`config.mk`:
```
export PLATFORM = ihp-sg13g2
export DESIGN_NAME = cpu64_l2_probe_sched
export DESIGN_NICKNAME = d
export VERILOG_FILES = /design/src/rtl/cpu64_l2_probe_sched.sv
export SDC_FILE = /design/constraint.sdc
export NUM_CORES = 1
export LEC_CHECK = 0
export BUFFER_PORTS_ARGS = -buffer_cell sg13g2_buf_2
export CORE_MARGIN = 22
export CORE_UTILIZATION = 51
export CTS_CLUSTER_DIAMETER = 200
export CTS_CLUSTER_SIZE = 6
export DETAILED_ROUTE_END_ITERATION = 12
export GPL_TIMING_DRIVEN = 1
export PLACE_DENSITY_LB_ADDON = 0.1
export SYNTH_ARGS = -nofsm -noshare
export SYNTH_HDL_FRONTEND = slang
export SYNTH_SLANG_ARGS = --single-unit
```
`constraint.sdc`:
```
create_clock -name clk_i -period 1.56 [get_ports clk_i]
set_input_delay 0.156 -clock clk_i [delete_from_list [all_inputs] [get_ports clk_i]]
set_output_delay 0.156 -clock clk_i [all_outputs]
set_load 0.01 [all_outputs]
```
`src/rtl/cpu64_l2_probe_sched.sv`:
```
// Probe scheduler for the L2 coherence controller: issues one B-channel Probe per targeted
// core in ascending core-ID order and collects the C-channel acks, with an ack watchdog.
module cpu64_l2_probe_sched #(
   parameter  int CORES     = 4,
   parameter  int ADDR_W    = 64,
   parameter  int TIMEOUT_W = 10,
   localparam int CID_W     = (CORES > 1) ? $clog2(CORES) : 1
) (
   input  logic              clk_i,
   input  logic              rst_ni,
   input  logic              start_i,
   input  logic [CORES-1:0]  start_mask_i,
   input  logic [ADDR_W-1:0] start_addr_i,
   input  logic [1:0]        start_param_i,
   output logic              busy_o,
   output logic              done_o,
   output logic              timeout_o,
   output logic              any_dirty_o,
   output logic              err_o,
   output logic [CORES-1:0]  pending_o,
   output logic [2:0]        b_opcode_o,
   output logic [1:0]        b_param_o,
   output logic [ADDR_W-1:0] b_address_o,
   output logic [CID_W-1:0]  b_dest_o,
   output logic              b_valid_o,
   input  logic              b_ready_i,
   input  logic              ack_valid_i,
   input  logic [CID_W-1:0]  ack_id_i,
   input  logic              ack_data_i
);

   typedef enum logic [1:0] {
      ST_IDLE,
      ST_ISSUE,
      ST_WAIT_ACK,
      ST_DONE
   } state_t;

   state_t              state_reg, state_next;
   logic [CORES-1:0]    to_send_reg, to_send_next;
   logic [CORES-1:0]    pending_reg, pending_next;
   logic [ADDR_W-1:0]   addr_reg, addr_next;
   logic [1:0]          param_reg, param_next;
   logic [CID_W-1:0]    dest_reg, dest_next;
   logic [TIMEOUT_W-1:0] wdog_reg, wdog_next;
   logic                any_dirty_reg, any_dirty_next;
   logic                err_reg, err_next;
   logic                timeout_comb;

   logic [CORES-1:0]    ack_hit;
   logic [CORES-1:0]    dest_dec;
   logic [CORES-1:0]    pending_acked;
   logic                ack_good;
   logic                ack_bad;
   logic                handshake;

   // An ack is only legal from a core that has been probed and has not yet answered.
   generate
      for (genvar gi = 0; gi < CORES; gi++) begin : g_core
         assign ack_hit[gi]  = ack_valid_i && (ack_id_i == CID_W'(gi)) &&
                               pending_reg[gi] && !to_send_reg[gi];
         assign dest_dec[gi] = (dest_reg == CID_W'(gi));
      end
   endgenerate

   assign ack_good      = |ack_hit;
   assign ack_bad       = ack_valid_i && !ack_good;
   assign pending_acked = pending_reg & ~ack_hit;
   assign handshake     = (state_reg == ST_ISSUE) && b_ready_i;

   function automatic logic [CID_W-1:0] lowest_idx(input logic [CORES-1:0] m);
      lowest_idx = '0;
      for (int i = CORES - 1; i >= 0; i--) begin
         if (m[i]) lowest_idx = CID_W'(i);
      end
   endfunction

   always_comb begin
      state_next     = state_reg;
      to_send_next   = to_send_reg;
      pending_next   = pending_reg;
      addr_next      = addr_reg;
      param_next     = param_reg;
      dest_next      = dest_reg;
      wdog_next      = wdog_reg;
      any_dirty_next = any_dirty_reg;
      err_next       = err_reg;
      timeout_comb   = 1'b0;

      case (state_reg)
         ST_IDLE: begin
            if (start_i) begin
               addr_next      = start_addr_i;
               param_next     = start_param_i;
               to_send_next   = start_mask_i;
               pending_next   = start_mask_i;
               dest_next      = lowest_idx(start_mask_i);
               wdog_next      = '0;
               any_dirty_next = 1'b0;
               err_next       = 1'b0;
               state_next     = (start_mask_i == '0) ? ST_DONE : ST_ISSUE;
            end
         end

         ST_ISSUE: begin
            pending_next   = pending_acked;
            any_dirty_next = any_dirty_reg | (ack_good && ack_data_i);
            err_next       = err_reg | ack_bad;
            if (ack_valid_i) wdog_next = '0;
            if (handshake) begin
               to_send_next = to_send_reg & ~dest_dec;
               dest_next    = lowest_idx(to_send_reg & ~dest_dec);
               if ((to_send_reg & ~dest_dec) == '0) begin
                  wdog_next  = '0;
                  state_next = (pending_acked == '0) ? ST_DONE : ST_WAIT_ACK;
               end
            end
         end

         ST_WAIT_ACK: begin
            pending_next   = pending_acked;
            any_dirty_next = any_dirty_reg | (ack_good && ack_data_i);
            err_next       = err_reg | ack_bad;
            if (pending_acked == '0) begin
               state_next = ST_DONE;
            end else if (ack_valid_i) begin
               wdog_next = '0;
            end else if (wdog_reg == '1) begin
               // Watchdog expiry abandons the round without a done pulse.
               timeout_comb = 1'b1;
               pending_next = '0;
               state_next   = ST_IDLE;
            end else begin
               wdog_next = wdog_reg + TIMEOUT_W'(1);
            end
         end

         ST_DONE: begin
            state_next = ST_IDLE;
         end

         default: begin
            state_next = ST_IDLE;
         end
      endcase
   end

   always_ff @(posedge clk_i or negedge rst_ni) begin
      if (!rst_ni) begin
         state_reg     <= ST_IDLE;
         to_send_reg   <= '0;
         pending_reg   <= '0;
         addr_reg      <= '0;
         param_reg     <= '0;
         dest_reg      <= '0;
         wdog_reg      <= '0;
         any_dirty_reg <= 1'b0;
         err_reg       <= 1'b0;
      end else begin
         state_reg     <= state_next;
         to_send_reg   <= to_send_next;
         pending_reg   <= pending_next;
         addr_reg      <= addr_next;
         param_reg     <= param_next;
         dest_reg      <= dest_next;
         wdog_reg      <= wdog_next;
         any_dirty_reg <= any_dirty_next;
         err_reg       <= err_next;
      end
   end

   assign busy_o      = (state_reg != ST_IDLE);
   assign done_o      = (state_reg == ST_DONE);
   assign timeout_o   = timeout_comb;
   assign any_dirty_o = any_dirty_reg;
   assign err_o       = err_reg;
   assign pending_o   = pending_reg;
   assign b_opcode_o  = 3'd6;
   assign b_param_o   = param_reg;
   assign b_address_o = addr_reg;
   assign b_dest_o    = dest_reg;
   assign b_valid_o   = (state_reg == ST_ISSUE);

endmodule

```
### Yosys cells after proc, flatten, opt, wreduce, memory -nomap -nowiden

Index checks and enable logic that the tools add are counted.

* $add $sub $neg: 1
* multiply operators: 0
* divide/modulo/power cells: 0
* magnitude comparators: 0
* eq/ne operators: 17
* shifts and indexed selects: 0
* multiplexer cells: 42
* bitwise gates (word level): 6
* reductions and logical operators: 38

Operators with widths (count)
* 2-to-1 mux 10 bit: 7
* 2-to-1 mux 2 bit: 17
* case mux 10 bit (3 select lines): 1
* 2-to-1 mux 4 bit: 5
* logical AND 1 bit: 15
* equality test 2 bit (second input constant): 6
* logical NOT 4 bit: 3
* case mux 4 bit (3 select lines): 1
* adder 10 x 1 -> 10 bit (second input constant): 1
* equality test 10 bit (second input constant): 1
* != test 3 bit (second input constant): 3
* AND 4 bit: 2
* NOT 4 bit: 2
* case mux 2 bit (4 select lines): 1
* case mux 4 bit (2 select lines): 1
* equality test 2 x 1 -> 1 bit (second input constant): 3
* logical NOT 2 bit: 3
* 2-to-1 mux 1 bit: 6
* AND reduction 2 bit: 3
* nonzero test 2 bit: 3
* logical NOT 1 bit: 5
* AND reduction 5 bit: 1
* != test 2 x 1 -> 1 bit (second input constant): 2
* != test 2 bit (second input constant): 2
* other kinds (8): 10

* register bits: 90
* latch bits: 0
* bits in writable memories: 0
* memory bits (read-only): 0
* output and inout port bits: 81
* word-level logic and storage cells: 113
* memories: 0

### Logic depth before layout (Yosys ltp)

Gate-level depths: netlist (run 1).

* depth in word-level cells: 11
* depth in mapped cells: 9

### Worst setup path after synthesis (run 1)

OpenSTA, ideal clock, no wires.

* kind: register to register
* start point: reg dest_reg[0], in the netlist b_dest_o[0]
* end point: reg wdog_reg[0]
* data arrival time: 0.997 ns
* path slack: 0.441 ns
* cell stages (with the launch flop): 7
* buffers on the path: 0
* cell sequence: dfrbpq_1 mux2_1 o21ai_1 and2_1 a21o_1 o21ai_1 mux2_1

* cells in the longest elaborated chain, start to end: 7
* elaborated cells between the ends (all ways): 10
* classes of those cells: 3 x eq/ne; 3 x mux; 2 x bitwise; 2 x reduce/logical

Ends and longest elaborated chain
* start, declared: line 44 `logic [CID_W-1:0] dest_reg, dest_next;`
* start signal, assigned: line 165 `dest_reg <= dest_next;`
* equality test 2 x 1 -> 1 bit, or another cell as far along: line 62 `assign dest_dec[gi] = (dest_reg == CID_W'(gi));`
* NOT 4 bit (*): line 113 `if ((to_send_reg & ~dest_dec) == '0) begin`
* AND 4 bit (*): line 113
* logical NOT 4 bit (*): line 113
* 2-to-1 mux 10 bit (*): line 113
* 2-to-1 mux 10 bit (*): line 110 `if (handshake) begin`
* case mux 10 bit (3 select lines) (*): line 90 `case (state_reg)`
* end signal, assigned: line 166 `wdog_reg <= wdog_next;`
* end, declared: line 45 `logic [TIMEOUT_W-1:0] wdog_reg, wdog_next;`

Every way passes the cells marked *; elsewhere a longest branch is shown, timed or not.
A chain may end at the register's enable or synchronous reset.

### Worst setup path after layout (run 1)

* start point: reg wdog_reg[5]
* end point: out timeout_o

* cells in the longest elaborated chain, start to end: 5

Ends and longest elaborated chain
* equality test 10 bit: line 128 `end else if (wdog_reg == '1) begin`
* 2-to-1 mux 1 bit: line 128
* 2-to-1 mux 1 bit: line 126 `end else if (ack_valid_i) begin`
* 2-to-1 mux 1 bit: line 124 `if (pending_acked == '0) begin`
* 2-to-1 mux 1 bit: line 90
* end, declared: line 17 `output logic timeout_o,`

No other way between the ends.

==> summary.md, run 1 <==
| Metric | Value |
|---|---|
| Status | `finished, violations left` |
| Failing checks | `max-fanout violations` |
| Crit path arrival time | `1.33 ns` |
| DIE HEIGHT | `166 um` |
| Core footprint | `0.0142 mm^2` |
| Final hold violations | `0` |
| CTS tree | `done` |
| Vias in the first global route | `3550` |
| RSZ-0062 raised after global routing | `no` |
| Sequential element share of the synthesized area | `58.5%` |
| Sink Count | `90` |
| Placed cell area | `0.00908 mm^2` |
| Die ar. | `0.0274 mm^2` |
| Top cell type's share of synthesized area | `58.5%` |
| Starting Density | `53.0%` |
| Synth top area cells | `dfrbpq_1 (58%), mux2_1 (17%), o21ai_1 (4.1%), a21oi_1 (2.8%), nand2_1 (2.1%)` |
| Synth Register Bits | `90` |
| Hold Slack | `0.0132 ns` |
| Clock slew at reported path FFs | `0.04 ns` |
| Routed wire length | `17700 um` |
| CP max-delay cell | `nand4_1` |
| Internal cell power | `6.97 mW` |
| FF-to-FF Start | `wdog_reg[5]` |
| Mapped Area | `0.00754 mm^2` |
| Max-fanout violation count | `1` |
| Hpwl dp | `13900 um` |
| Synthesized instance count | `359` |
| Util after Layout | `69.6%` |
| GP Congestion | `0.521` |
| Final non-filler cell area | `0.00990 mm^2` |
| Slew headroom | `88.7%` |
| H-tree depth | `4` |
| CTS Buf Count | `17` |
| Worst Path Class, Setup | `reg2out` |
| Slew of the pin with the lowest slew margin | `0.284 ns` |
| Antenna violations before repair | `0` |
| Final min period | `1.49 ns` |
| Syn Area/Cell | `21.0 um^2` |
| Max Cap Viol | `0` |
| # setup viols final | `0` |
| Gate power share | `32.1%` |
| First-pass GRT wire length | `24700 um` |
| Max Root-Sink Buffers | `2` |
| CP Launch Type | `register` |
| Worst Hold End | `b_address_o[41]` |
| WL/cell | `30.2 um` |
| Worst vdd rail ir drop | `9580 uV` |
| Initial DRC Count | `174` |
| Endpoint class of the critical path | `output pin` |
| FP Rows | `31` |
| All-Layer GR Usage | `8.23%` |
| CP cell instances | `nand4_1 > nor3_2 > and3_1 > buf_2` |
| Drt drc | `0` |
| Final Skew | `0.00398 ns` |
| Fin crit share | `95.5%` |
| Remaining Overflow, GRT | `0` |
| Net switching share of the total power | `25.8%` |
| Crit path max fanout | `5` |
| Post-Layout Cell Count | `586` |
| Sequential Power Share | `53.5%` |
| Vias per inst | `5.91` |
| Psw | `2.43 mW` |
| Hold Crit Class | `in2reg` |
| Fraction of layout cells with a size suffix above 1 | `32.4%` |
| Pre-antenna DRT Iters | `4` |
| PwrDens | `950 mW/mm^2` |
| Setup ws final | `0.0698 ns` |
| IO Count | `159` |
| Antenna violation net count after detailed routing | `0` |
| Yosys top cell by area | `dfrbpq_1` |
| Final Power | `9.40 mW` |
| Critical hold path startpoint | `start_addr_i[41]` |
| Layout area overhead | `31.3%` |
| Setup TNS | `0 ns` |
| Most frequent cells in the layout | `buf_2 (161), dfrbpq_1 (90), mux2_1 (70)` |
| Worst skew pair latency | `0.33 ns` |
| Clock power share | `14.4%` |
| WHS Path Cells | `2` |
| Reg2Reg Depth | `6` |
| Via count | `3462` |
| R2r endpoint | `pending_o[2]` |
| DIE WIDTH | `166 um` |
| Synth warn | `1` |
| Antenna Cells | `0` |
| Number of flip-flops under the largest register name | `64` |
| Worst slack at placement | `0.234 ns` |
| Flop2flop setup slack | `0.24 ns` |
| Placed Cells | `539` |
| Largest net degree at the start of global routing | `17` |
| Required @ worst endpoint | `1.40 ns` |
| # port buffers | `155` |
| Post-synth cell types | `32` |
| Well Taps | `0` |
| Final net count | `660` |
| Max-slew violation count | `0` |
| Leakage Power | `352 nW` |
| FMAX | `0.671 GHz` |
| Root buf cell | `buf_4` |
| Most common cell after layout, fill and taps aside | `buf_2` |
| Peak per-stage delay on the critical path | `0.28 ns` |
## worst max path at each step
stage / startpoint / end / slack [ns] / depth (start not counted)
6_report: wdog_reg[5] / timeout_o / 0.07 / 4
5_1_grt: wdog_reg[5] / timeout_o / 0.02 / 4
4_1_cts: wdog_reg[5] / timeout_o / 0.07 / 4
3_5_place_dp: ack_id_i[1] / wdog_reg[3] / 0.23 / 8
3_3_place_gp: state_reg[0] / b_address_o[9] / 0.28 / 6
2_1_floorplan: b_dest_o[0] / wdog_reg[0] / 0.44 / 6
## per-layer routing
layer | up-vias | wire, um | GRT usage, %
Metal3 | 73 | 8320 | 14.0
Metal1 | 1787 | - | -
Metal4 | 4 | 400 | 0
Metal2 | 1598 | 8950 | 19.6
Metal5 | - | 13 | 0
## critical path: cells and delay by family (launching register included)
| kind | cells | cell delay (ns) |
|---|---|---|
| buffers and inverters | 1 | 0.09 |
| flip-flops | 1 | 0.22 |
| AND/OR/NAND/NOR | 3 | 0.69 |
## area by class of cell
type	instances	area [um^2]
multi-input combinational	233	2810
inverter	18	99.8
tie	3	21.8
sequential	90	4410
clock buffer	17	392
clock inverter	6	32.7
fill	632	4330
timing repair buffer	219	2140
## kinds of logic (layout without fill, tap and decap cells)
kind of cell / count (synthesis) / in the layout / share of synthesized area [%]
other cells: 2 / 3 / 0.193
compound gates: 75 / 75 / 9.86
simple gates: 88 / 88 / 10.5
mux: 70 / 70 / 16.8
buf+inv: 34 / 260 / 4.12
flops: 90 / 90 / 58.5
## cell usage after synthesis
library cell  count
a21o_1            7
a21oi_1          23
a21oi_2           2
a221oi_1          3
a22oi_1           6
and2_1            5
and3_1            1
and4_1            2
buf_1             5
buf_2             4
buf_4             3
buf_8             4
dfrbpq_1         90
inv_1            17
inv_2             1
mux2_1           70
nand2_1          22
nand2b_1          8
nand2b_2          1
nand3_1           4
nand4_1           5
nor2_1           14
nor2_2            2
nor2b_1           7
nor3_1            5
nor3_2            1
nor4_1            3
nor4_2            1
o21ai_1          34
or2_1             7
tiehi             1
tielo             1
## power by group through the flow
stage               clock network (mW)  registers [mW]  logic, mW
finish                            1.35            5.03       3.01
global route                      1.46            5.11       3.27
CTS                               1.38            5.02       3.01
detailed placement                   0            5.06       2.97
global placement                     0            5.02       2.97
floorplan                            0            5.17       1.56
## timing repair
action	4_1_cts	5_1_grt
endpoints found under the setup margin	0	1
resized for setup	0	1
hold buffers	1	23
endpoints found under the hold margin	1	23
setup buffers	0	0
Note: power is estimated with default switching activity, not from simulation.
==> run 2: changes to the inputs <==
--- a/config.mk
+++ b/config.mk
@@ -13,6 +13,7 @@
 export DETAILED_ROUTE_END_ITERATION = 12
 export GPL_TIMING_DRIVEN = 1
 export PLACE_DENSITY_LB_ADDON = 0.1
+export RECOVER_POWER = 50
 export SYNTH_ARGS = -nofsm -noshare
 export SYNTH_HDL_FRONTEND = slang
 export SYNTH_SLANG_ARGS = --single-unit
==> run 2 against run 1 <==
Against the previous run: first-iteration DRC count is 9.2% lower; core utilization is 0.54 points lower; clock power hardly changed; largest power group unchanged; sequential share of layout area is 0.35 points higher; sequential power hardly changed; the run still ends with max-fanout violations unresolved; non-clock buffer count stayed put.
==> summary.md, run 2 (synthesis results as in run 1) <==
| Metric | Value |
|---|---|
| Status | `finished, violations left` |
| Failing checks | `max-fanout violations` |
| Fraction of layout cells with a size suffix above 1 | `25.3% (-7.2 points)` |
| Final hold violations | `0 (unchanged)` |
| WHS Path Cells | `2 (unchanged)` |
| # port buffers | `155 (unchanged)` |
| IO Count | `159 (unchanged)` |
| Reg area | `0.00441 mm^2 (unchanged)` |
| WL/cell | `30.1 um (-0.38%)` |
| Routed wire length | `17600 um (-0.38%)` |
| H-tree depth | `4 (unchanged)` |
| Final Skew | `0.00326 ns (-0.000712 ns)` |
| Core footprint | `0.0142 mm^2 (unchanged)` |
| Via count | `3447 (-0.43%)` |
| Pre-antenna DRT Iters | `4 (unchanged)` |
| Most common cell after layout, fill and taps aside | `buf_2` |
| Worst vdd rail ir drop | `11200 uV (+17%)` |
| Leakage Power | `352 nW (about the same)` |
| Final Power | `9.29 mW (-1.1%)` |
| Slew of the pin with the lowest slew margin | `0.276 ns (-0.00728 ns)` |
| PwrDens | `946 mW/mm^2 (-0.38%)` |
| Slew headroom | `89.0% (+0.29 points)` |
| # setup viols final | `0 (unchanged)` |
| Final min period | `1.49 ns (+0.00222 ns)` |
| Endpoint class of the critical path | `output pin` |
| Starting Density | `53.0% (unchanged)` |
| Sequential Power Share | `54.0% (+0.5 points)` |
| Final net count | `660 (unchanged)` |
| Setup TNS | `0 ns (unchanged)` |
| Vias in the first global route | `3550 (unchanged)` |
| Drt drc | `0 (unchanged)` |
| Die ar. | `0.0274 mm^2 (unchanged)` |
| Max-slew violation count | `0 (unchanged)` |
| Root buf cell | `buf_4` |
| Postcts setup bufs | `0 (unchanged)` |
| DIE WIDTH | `166 um (unchanged)` |
| Worst Path Class, Setup | `reg2out` |
| Well Taps | `0 (unchanged)` |
| Layout area overhead | `30.3%` |
| DRT Metal2 WL | `9020 um (+0.70%)` |
| First-pass GRT wire length | `24700 um (unchanged)` |
| Crit path arrival time | `1.34 ns (about the same)` |
| Internal cell power | `6.87 mW (-1.4%)` |
| Antenna Cells | `0 (unchanged)` |
| Required @ worst endpoint | `1.40 ns (about the same)` |
| Vias per inst | `5.88 (-0.43%)` |
| Clock slew at reported path FFs | `0.04 ns (about the same)` |
| Initial DRC Count | `158 (-9.2%)` |
| Wire length on Metal3 | `8290 um (-0.41%)` |
| CTS Buf Count | `17 (unchanged)` |
| Hpwl dp | `13900 um (unchanged)` |
| Worst skew pair latency | `0.33 ns (about the same)` |
| CP Launch Type | `register` |
| Most frequent cells in the layout | `buf_2 (119), dfrbpq_1 (90), buf_1 (72)` |
| Sink Count | `90 (unchanged)` |
| Util after Layout | `69.0% (-0.54 points)` |
| Net switching share of the total power | `26.0% (+0.21 points)` |
| Number of flip-flops under the largest register name | `64 (unchanged)` |
| Hold Crit Class | `in2reg` |
| Fillers | `650 (+2.8%)` |
| FP Rows | `31 (unchanged)` |
| Crit path max fanout | `5 (unchanged)` |
| Antenna violation net count after detailed routing | `0 (unchanged)` |
| Metal4 routed WL | `318 um (-21%)` |
| FMAX | `0.670 GHz (-0.15%)` |
| RSZ-0062 raised after global routing | `no` |
| CTS tree | `done` |
| Clock power share | `14.6% (+0.2 points)` |
| Max Root-Sink Buffers | `2 (unchanged)` |
| Max-fanout violation count | `1 (unchanged)` |
| DIE HEIGHT | `166 um (unchanged)` |
| Remaining Overflow, GRT | `0 (unchanged)` |
| Max Cap Viol | `0 (unchanged)` |
| GP Congestion | `0.521 (unchanged)` |
| Fin crit share | `95.7% (+0.14 points)` |
| Reg2Reg Depth | `6 (unchanged)` |
| Largest net degree at the start of global routing | `17 (unchanged)` |
| All-Layer GR Usage | `8.23% (unchanged)` |
| Antenna violations before repair | `0 (unchanged)` |
| Multi-input gate area | `0.00281 mm^2 (unchanged)` |
| Gate power share | `31.4% (-0.7 points)` |
| Psw | `2.42 mW (-0.34%)` |
==> run 2: per-stage QoR <==
stage	cells	cell area, um^2	hold slack (ns)	setup slack (ns)
floorplan	360	7550	0.253	0.441
global placement	539	9080	0.292	0.276
detailed placement	539	9080	0.291	0.234
CTS	563	9520	0.000289	0.0709
global route	586	9820	-0.00308	0.0166
finish	586	9820	0.0131	0.0676
==> run 2: layout make-up <==
cell class | instances | area share, %
clock buffers | 17 | 3.99
clock inverters | 6 | 0.333
inverters | 18 | 1.02
multi-input cells | 233 | 28.6
flip-flops and latches | 90 | 44.9
tie cells | 3 | 0.222
repair buffers | 219 | 21.0
==> run 2: power groups by stage <==
stage	logic (mW)	clock network (mW)	registers (mW)
after floorplan	1.56	0	5.17
after global placement	2.97	0	5.02
after detailed placement	2.97	0	5.06
after CTS	3.01	1.38	5.02
after global routing	3.17	1.46	5.10
final	2.92	1.36	5.02
==> run 2: final timing paths <==
kind | startpoint | to | slack (ns)
worst min register to register | any_dirty_o | any_dirty_o | 0.30
worst max-delay path | wdog_reg[5] | timeout_o | 0.07
min in group asynchronous | rst_ni | err_o | 0.13
worst max register to register | wdog_reg[5] | pending_o[2] | 0.25
worst min-delay path | start_addr_i[41] | b_address_o[41] | 0.01
max in group asynchronous | rst_ni | b_dest_o[0] | 0.88
==> run 2: repair_timing <==
action	in CTS	in global routing
hold endpoints to repair	1	23
gates resized for setup	0	1
endpoints found under the setup margin	0	1
hold buffers	1	23
==> run 2: worst max-delay path, stage by stage, from the launching register on <==
cell	delay, ns
dfrbpq_1	0.23
nand4_1	0.28
nor3_2	0.24
and3_1	0.17
buf_2	0.09
==> run 2: metal layers <==
layer / global-route usage (%) / share of wire (%) / vias up
Metal5: 0 / 0 / -
Metal3: 14.0 / 47 / 62
Metal4: 0 / 1.8 / 0
Metal2: 19.6 / 51 / 1602
Metal1: - / - / 1783
==> run 3: changes to the inputs <==
--- a/config.mk
+++ b/config.mk
@@ -6,6 +6,7 @@
 export NUM_CORES = 1
 export LEC_CHECK = 0
 export BUFFER_PORTS_ARGS = -buffer_cell sg13g2_buf_2
+export CORE_ASPECT_RATIO = 0.8
 export CORE_MARGIN = 22
 export CORE_UTILIZATION = 51
 export CTS_CLUSTER_DIAMETER = 200
@@ -14,6 +15,7 @@
 export GPL_TIMING_DRIVEN = 1
 export PLACE_DENSITY_LB_ADDON = 0.1
 export RECOVER_POWER = 50
+export REMOVE_ABC_BUFFERS = 1
 export SYNTH_ARGS = -nofsm -noshare
 export SYNTH_HDL_FRONTEND = slang
 export SYNTH_SLANG_ARGS = --single-unit
==> run 3 against run 2 <==
Against the previous run: the run still ends with max-fanout violations unresolved; total power is 1.4% higher; clock skew grew 0.0019 ns; via count grew 5.0%; clock power about the same; first-iteration DRC count increased by 65%; count of clock-buffer cells in the layout unchanged; critical path type unchanged; critical endpoint unchanged; highest routed layer is now Metal5.
==> summary.md, run 3 (synthesis results as in run 1) <==
| Metric | Value |
|---|---|
| Status | `finished, violations left` |
| Flop2flop setup slack | `0.09 ns (-0.16 ns)` |
| # setup viols final | `0 (unchanged)` |
| Worst skew pair latency | `0.33 ns (about the same)` |
| H-tree depth | `4 (unchanged)` |
| Hpwl dp | `13800 um (-0.65%)` |
| All-Layer GR Usage | `8.43% (+0.20 points)` |
| Slew headroom | `86.9% (-2.0 points)` |
| First-pass GRT wire length | `25800 um (+4.7%)` |
| Crit path max fanout | `7 (+2)` |
| Clock power share | `14.5% (about the same)` |
| Die ar. | `0.0275 mm^2 (+0.24%)` |
| CTS tree | `done` |
| Well Taps | `0 (unchanged)` |
| Sequential Power Share | `53.7% (-0.3 points)` |
| Fillers | `627 (-3.5%)` |
| FF-to-FF Start | `to_send_reg[0]` |
| PwrDens | `910 mW/mm^2 (-3.8%)` |
| Failing checks | `max-fanout violations` |
| WL/cell | `29.6 um (-1.4%)` |
| Number of flip-flops under the largest register name | `64 (unchanged)` |
| IO Count | `159 (unchanged)` |
| Reg2Reg Depth | `10 (+4)` |
| Post-Layout Cell Count | `622 (+6.1%)` |
| Leakage Power | `338 nW (-3.8%)` |
| Net switching share of the total power | `26.2% (+0.20 points)` |
| CP cell instances | `or2_1 > o21ai_1 > nand4_1 > buf_2 > and3_1 > buf_2` |
| Setup ws final | `0.0752 ns (+0.00762 ns)` |
| Peak per-stage delay on the critical path | `0.22 ns (-0.06 ns)` |
| Worst Path Class, Setup | `reg2out` |
| Hold Slack | `0.0183 ns (+0.00517 ns)` |
| Final min period | `1.48 ns (-0.00762 ns)` |
| Fin crit share | `95.2% (-0.49 points)` |
| Routed wire length | `18400 um (+4.6%)` |
| Required @ worst endpoint | `1.40 ns (about the same)` |
| CP max-delay cell | `dfrbpq_2` |
| Antenna violation net count after detailed routing | `0 (unchanged)` |
| Gate power share | `31.8% (+0.4 points)` |
| Remaining Overflow, GRT | `0 (unchanged)` |
| Slew of the pin with the lowest slew margin | `0.327 ns (+0.0508 ns)` |
| Worst Hold End | `b_address_o[16]` |
| Hold Crit Class | `in2reg` |
| Antenna Cells | `0 (unchanged)` |
| Max Cap Viol | `0 (unchanged)` |
| Placed Cells | `533 (-1.1%)` |
| Most common cell after layout, fill and taps aside | `buf_2` |
| Util after Layout | `72.0% (+3.0 points)` |
| Final hold violations | `0 (unchanged)` |
| CTS Buf Count | `17 (unchanged)` |
| Crit path arrival time | `1.33 ns (about the same)` |
| Initial DRC Count | `261 (+65%)` |
| CP Launch Type | `register` |
| GP Congestion | `0.561 (+7.8%)` |
| Final net count | `696 (+5.5%)` |
| Layout area overhead | `37.4%` |
| Max-fanout violation count | `1 (unchanged)` |
| DIE HEIGHT | `153 um (-7.8%)` |
| Final Skew | `0.00518 ns (+0.00191 ns)` |
| Pre-antenna DRT Iters | `4 (unchanged)` |
| Endpoint class of the critical path | `output pin` |
| Max-slew violation count | `0 (unchanged)` |
| Worst slack at placement | `0.207 ns (-0.0274 ns)` |
| Fraction of layout cells with a size suffix above 1 | `24.4% (-0.82 points)` |
| Final Power | `9.43 mW (+1.4%)` |
| Root buf cell | `buf_4` |
| Core footprint | `0.0144 mm^2 (+1.0%)` |
| CP dominant cell by count | `buf_2` |
| Worst vdd rail ir drop | `13200 uV (+18%)` |
| WHS Path Cells | `2 (unchanged)` |
| Max Root-Sink Buffers | `2 (unchanged)` |
| DIE WIDTH | `180 um (+8.7%)` |
| Vias per inst | `5.82 (-1.1%)` |
| Starting Density | `52.4% (-0.54 points)` |
| Clock slew at reported path FFs | `0.04 ns (about the same)` |
| Via count | `3619 (+5.0%)` |
| # port buffers | `155 (unchanged)` |
| Antenna violations before repair | `0 (unchanged)` |
| FP Rows | `28 (-9.7%)` |
| Sink Count | `90 (unchanged)` |
| Largest net degree at the start of global routing | `17 (unchanged)` |
| R2r endpoint | `wdog_reg[8]` |
| FMAX | `0.673 GHz (+0.51%)` |
| Psw | `2.47 mW (+2.2%)` |
| Vias in the first global route | `3675 (+3.5%)` |
| Critical hold path startpoint | `start_addr_i[16]` |
| Internal cell power | `6.95 mW (+1.2%)` |
| Most frequent cells in the layout | `buf_2 (119), dfrbpq_1 (87), buf_1 (79)` |
| Drt drc | `0 (unchanged)` |
==> run 3: changes by cell type in the layout (fill, tap and decap cells not counted), sizes merged <==
cell / previous run / this run
buf: 212 / 219
dlygate4sd3: 24 / 53
==> run 3: critical path: cells and delay by family, from the launching register on <==
family	cells	cell delay [ns]
and+or+nand+nor	3	0.42
AOI/OAI and AO/OA	1	0.15
buffers and inverters	2	0.21
DFF	1	0.22
==> run 3: how the worst max path moves through the flow <==
stage / to / startpoint
after floorplan: b_address_o[0] / state_reg[0]
after global placement: b_address_o[15] / state_reg[0]
after detailed placement: wdog_reg[3] / ack_valid_i
after CTS: timeout_o / to_send_reg[3]
after global routing: wdog_reg[5] / to_send_reg[0]
final: timeout_o / to_send_reg[0]
==> run 3: power groups by stage <==
| stage | clock network, mW | registers (mW) | logic (mW) |
|---|---|---|---|
| 3_3_place_gp | 0 | 5.07 | 2.90 |
| 3_5_place_dp | 0 | 5.08 | 2.95 |
| 4_1_cts | 1.39 | 5.06 | 3.00 |
| 5_1_grt | 1.46 | 5.15 | 3.28 |
| 2_1_floorplan | 0 | 5.17 | 1.50 |
| 6_report | 1.37 | 5.06 | 3.00 |
==> run 3: per-layer routing <==
layer   routed length (um)  global-route usage [%]  share of wire [%]
Metal3                8250                    14.1                 45
Metal2                9860                    20.2                 53
Metal5                   7                       0              0.038
Metal4                 321                       0                1.7
==> run 3: timing repair <==
action                     in CTS  in global routing
pin swaps                       2                  6
resized for setup               0                  4
setup buffers                   5                  9
hold buffers                   11                 42
setup endpoints to repair       1                  6
hold endpoints to repair       11                 42
==> run 3: area by class of cell <==
class / instances / area [um^2] / area share, %
sequential: 90 / 4410 / 42.6
clock inverter: 6 / 32.7 / 0.315
inverter: 18 / 99.8 / 0.964
timing repair buffer: 255 / 2590 / 25.0
multi-input combinational: 233 / 2810 / 27.1
clock buffer: 17 / 392 / 3.78
tie: 3 / 21.8 / 0.210
==> run 3: per-stage QoR <==
step	cell area, um^2	setup TNS (ns)
floorplan	7340	-24.74
global placement	9040	0
detailed placement	9040	0
CTS	9680	0
global route	10400	-0.0204
finish	10400	0
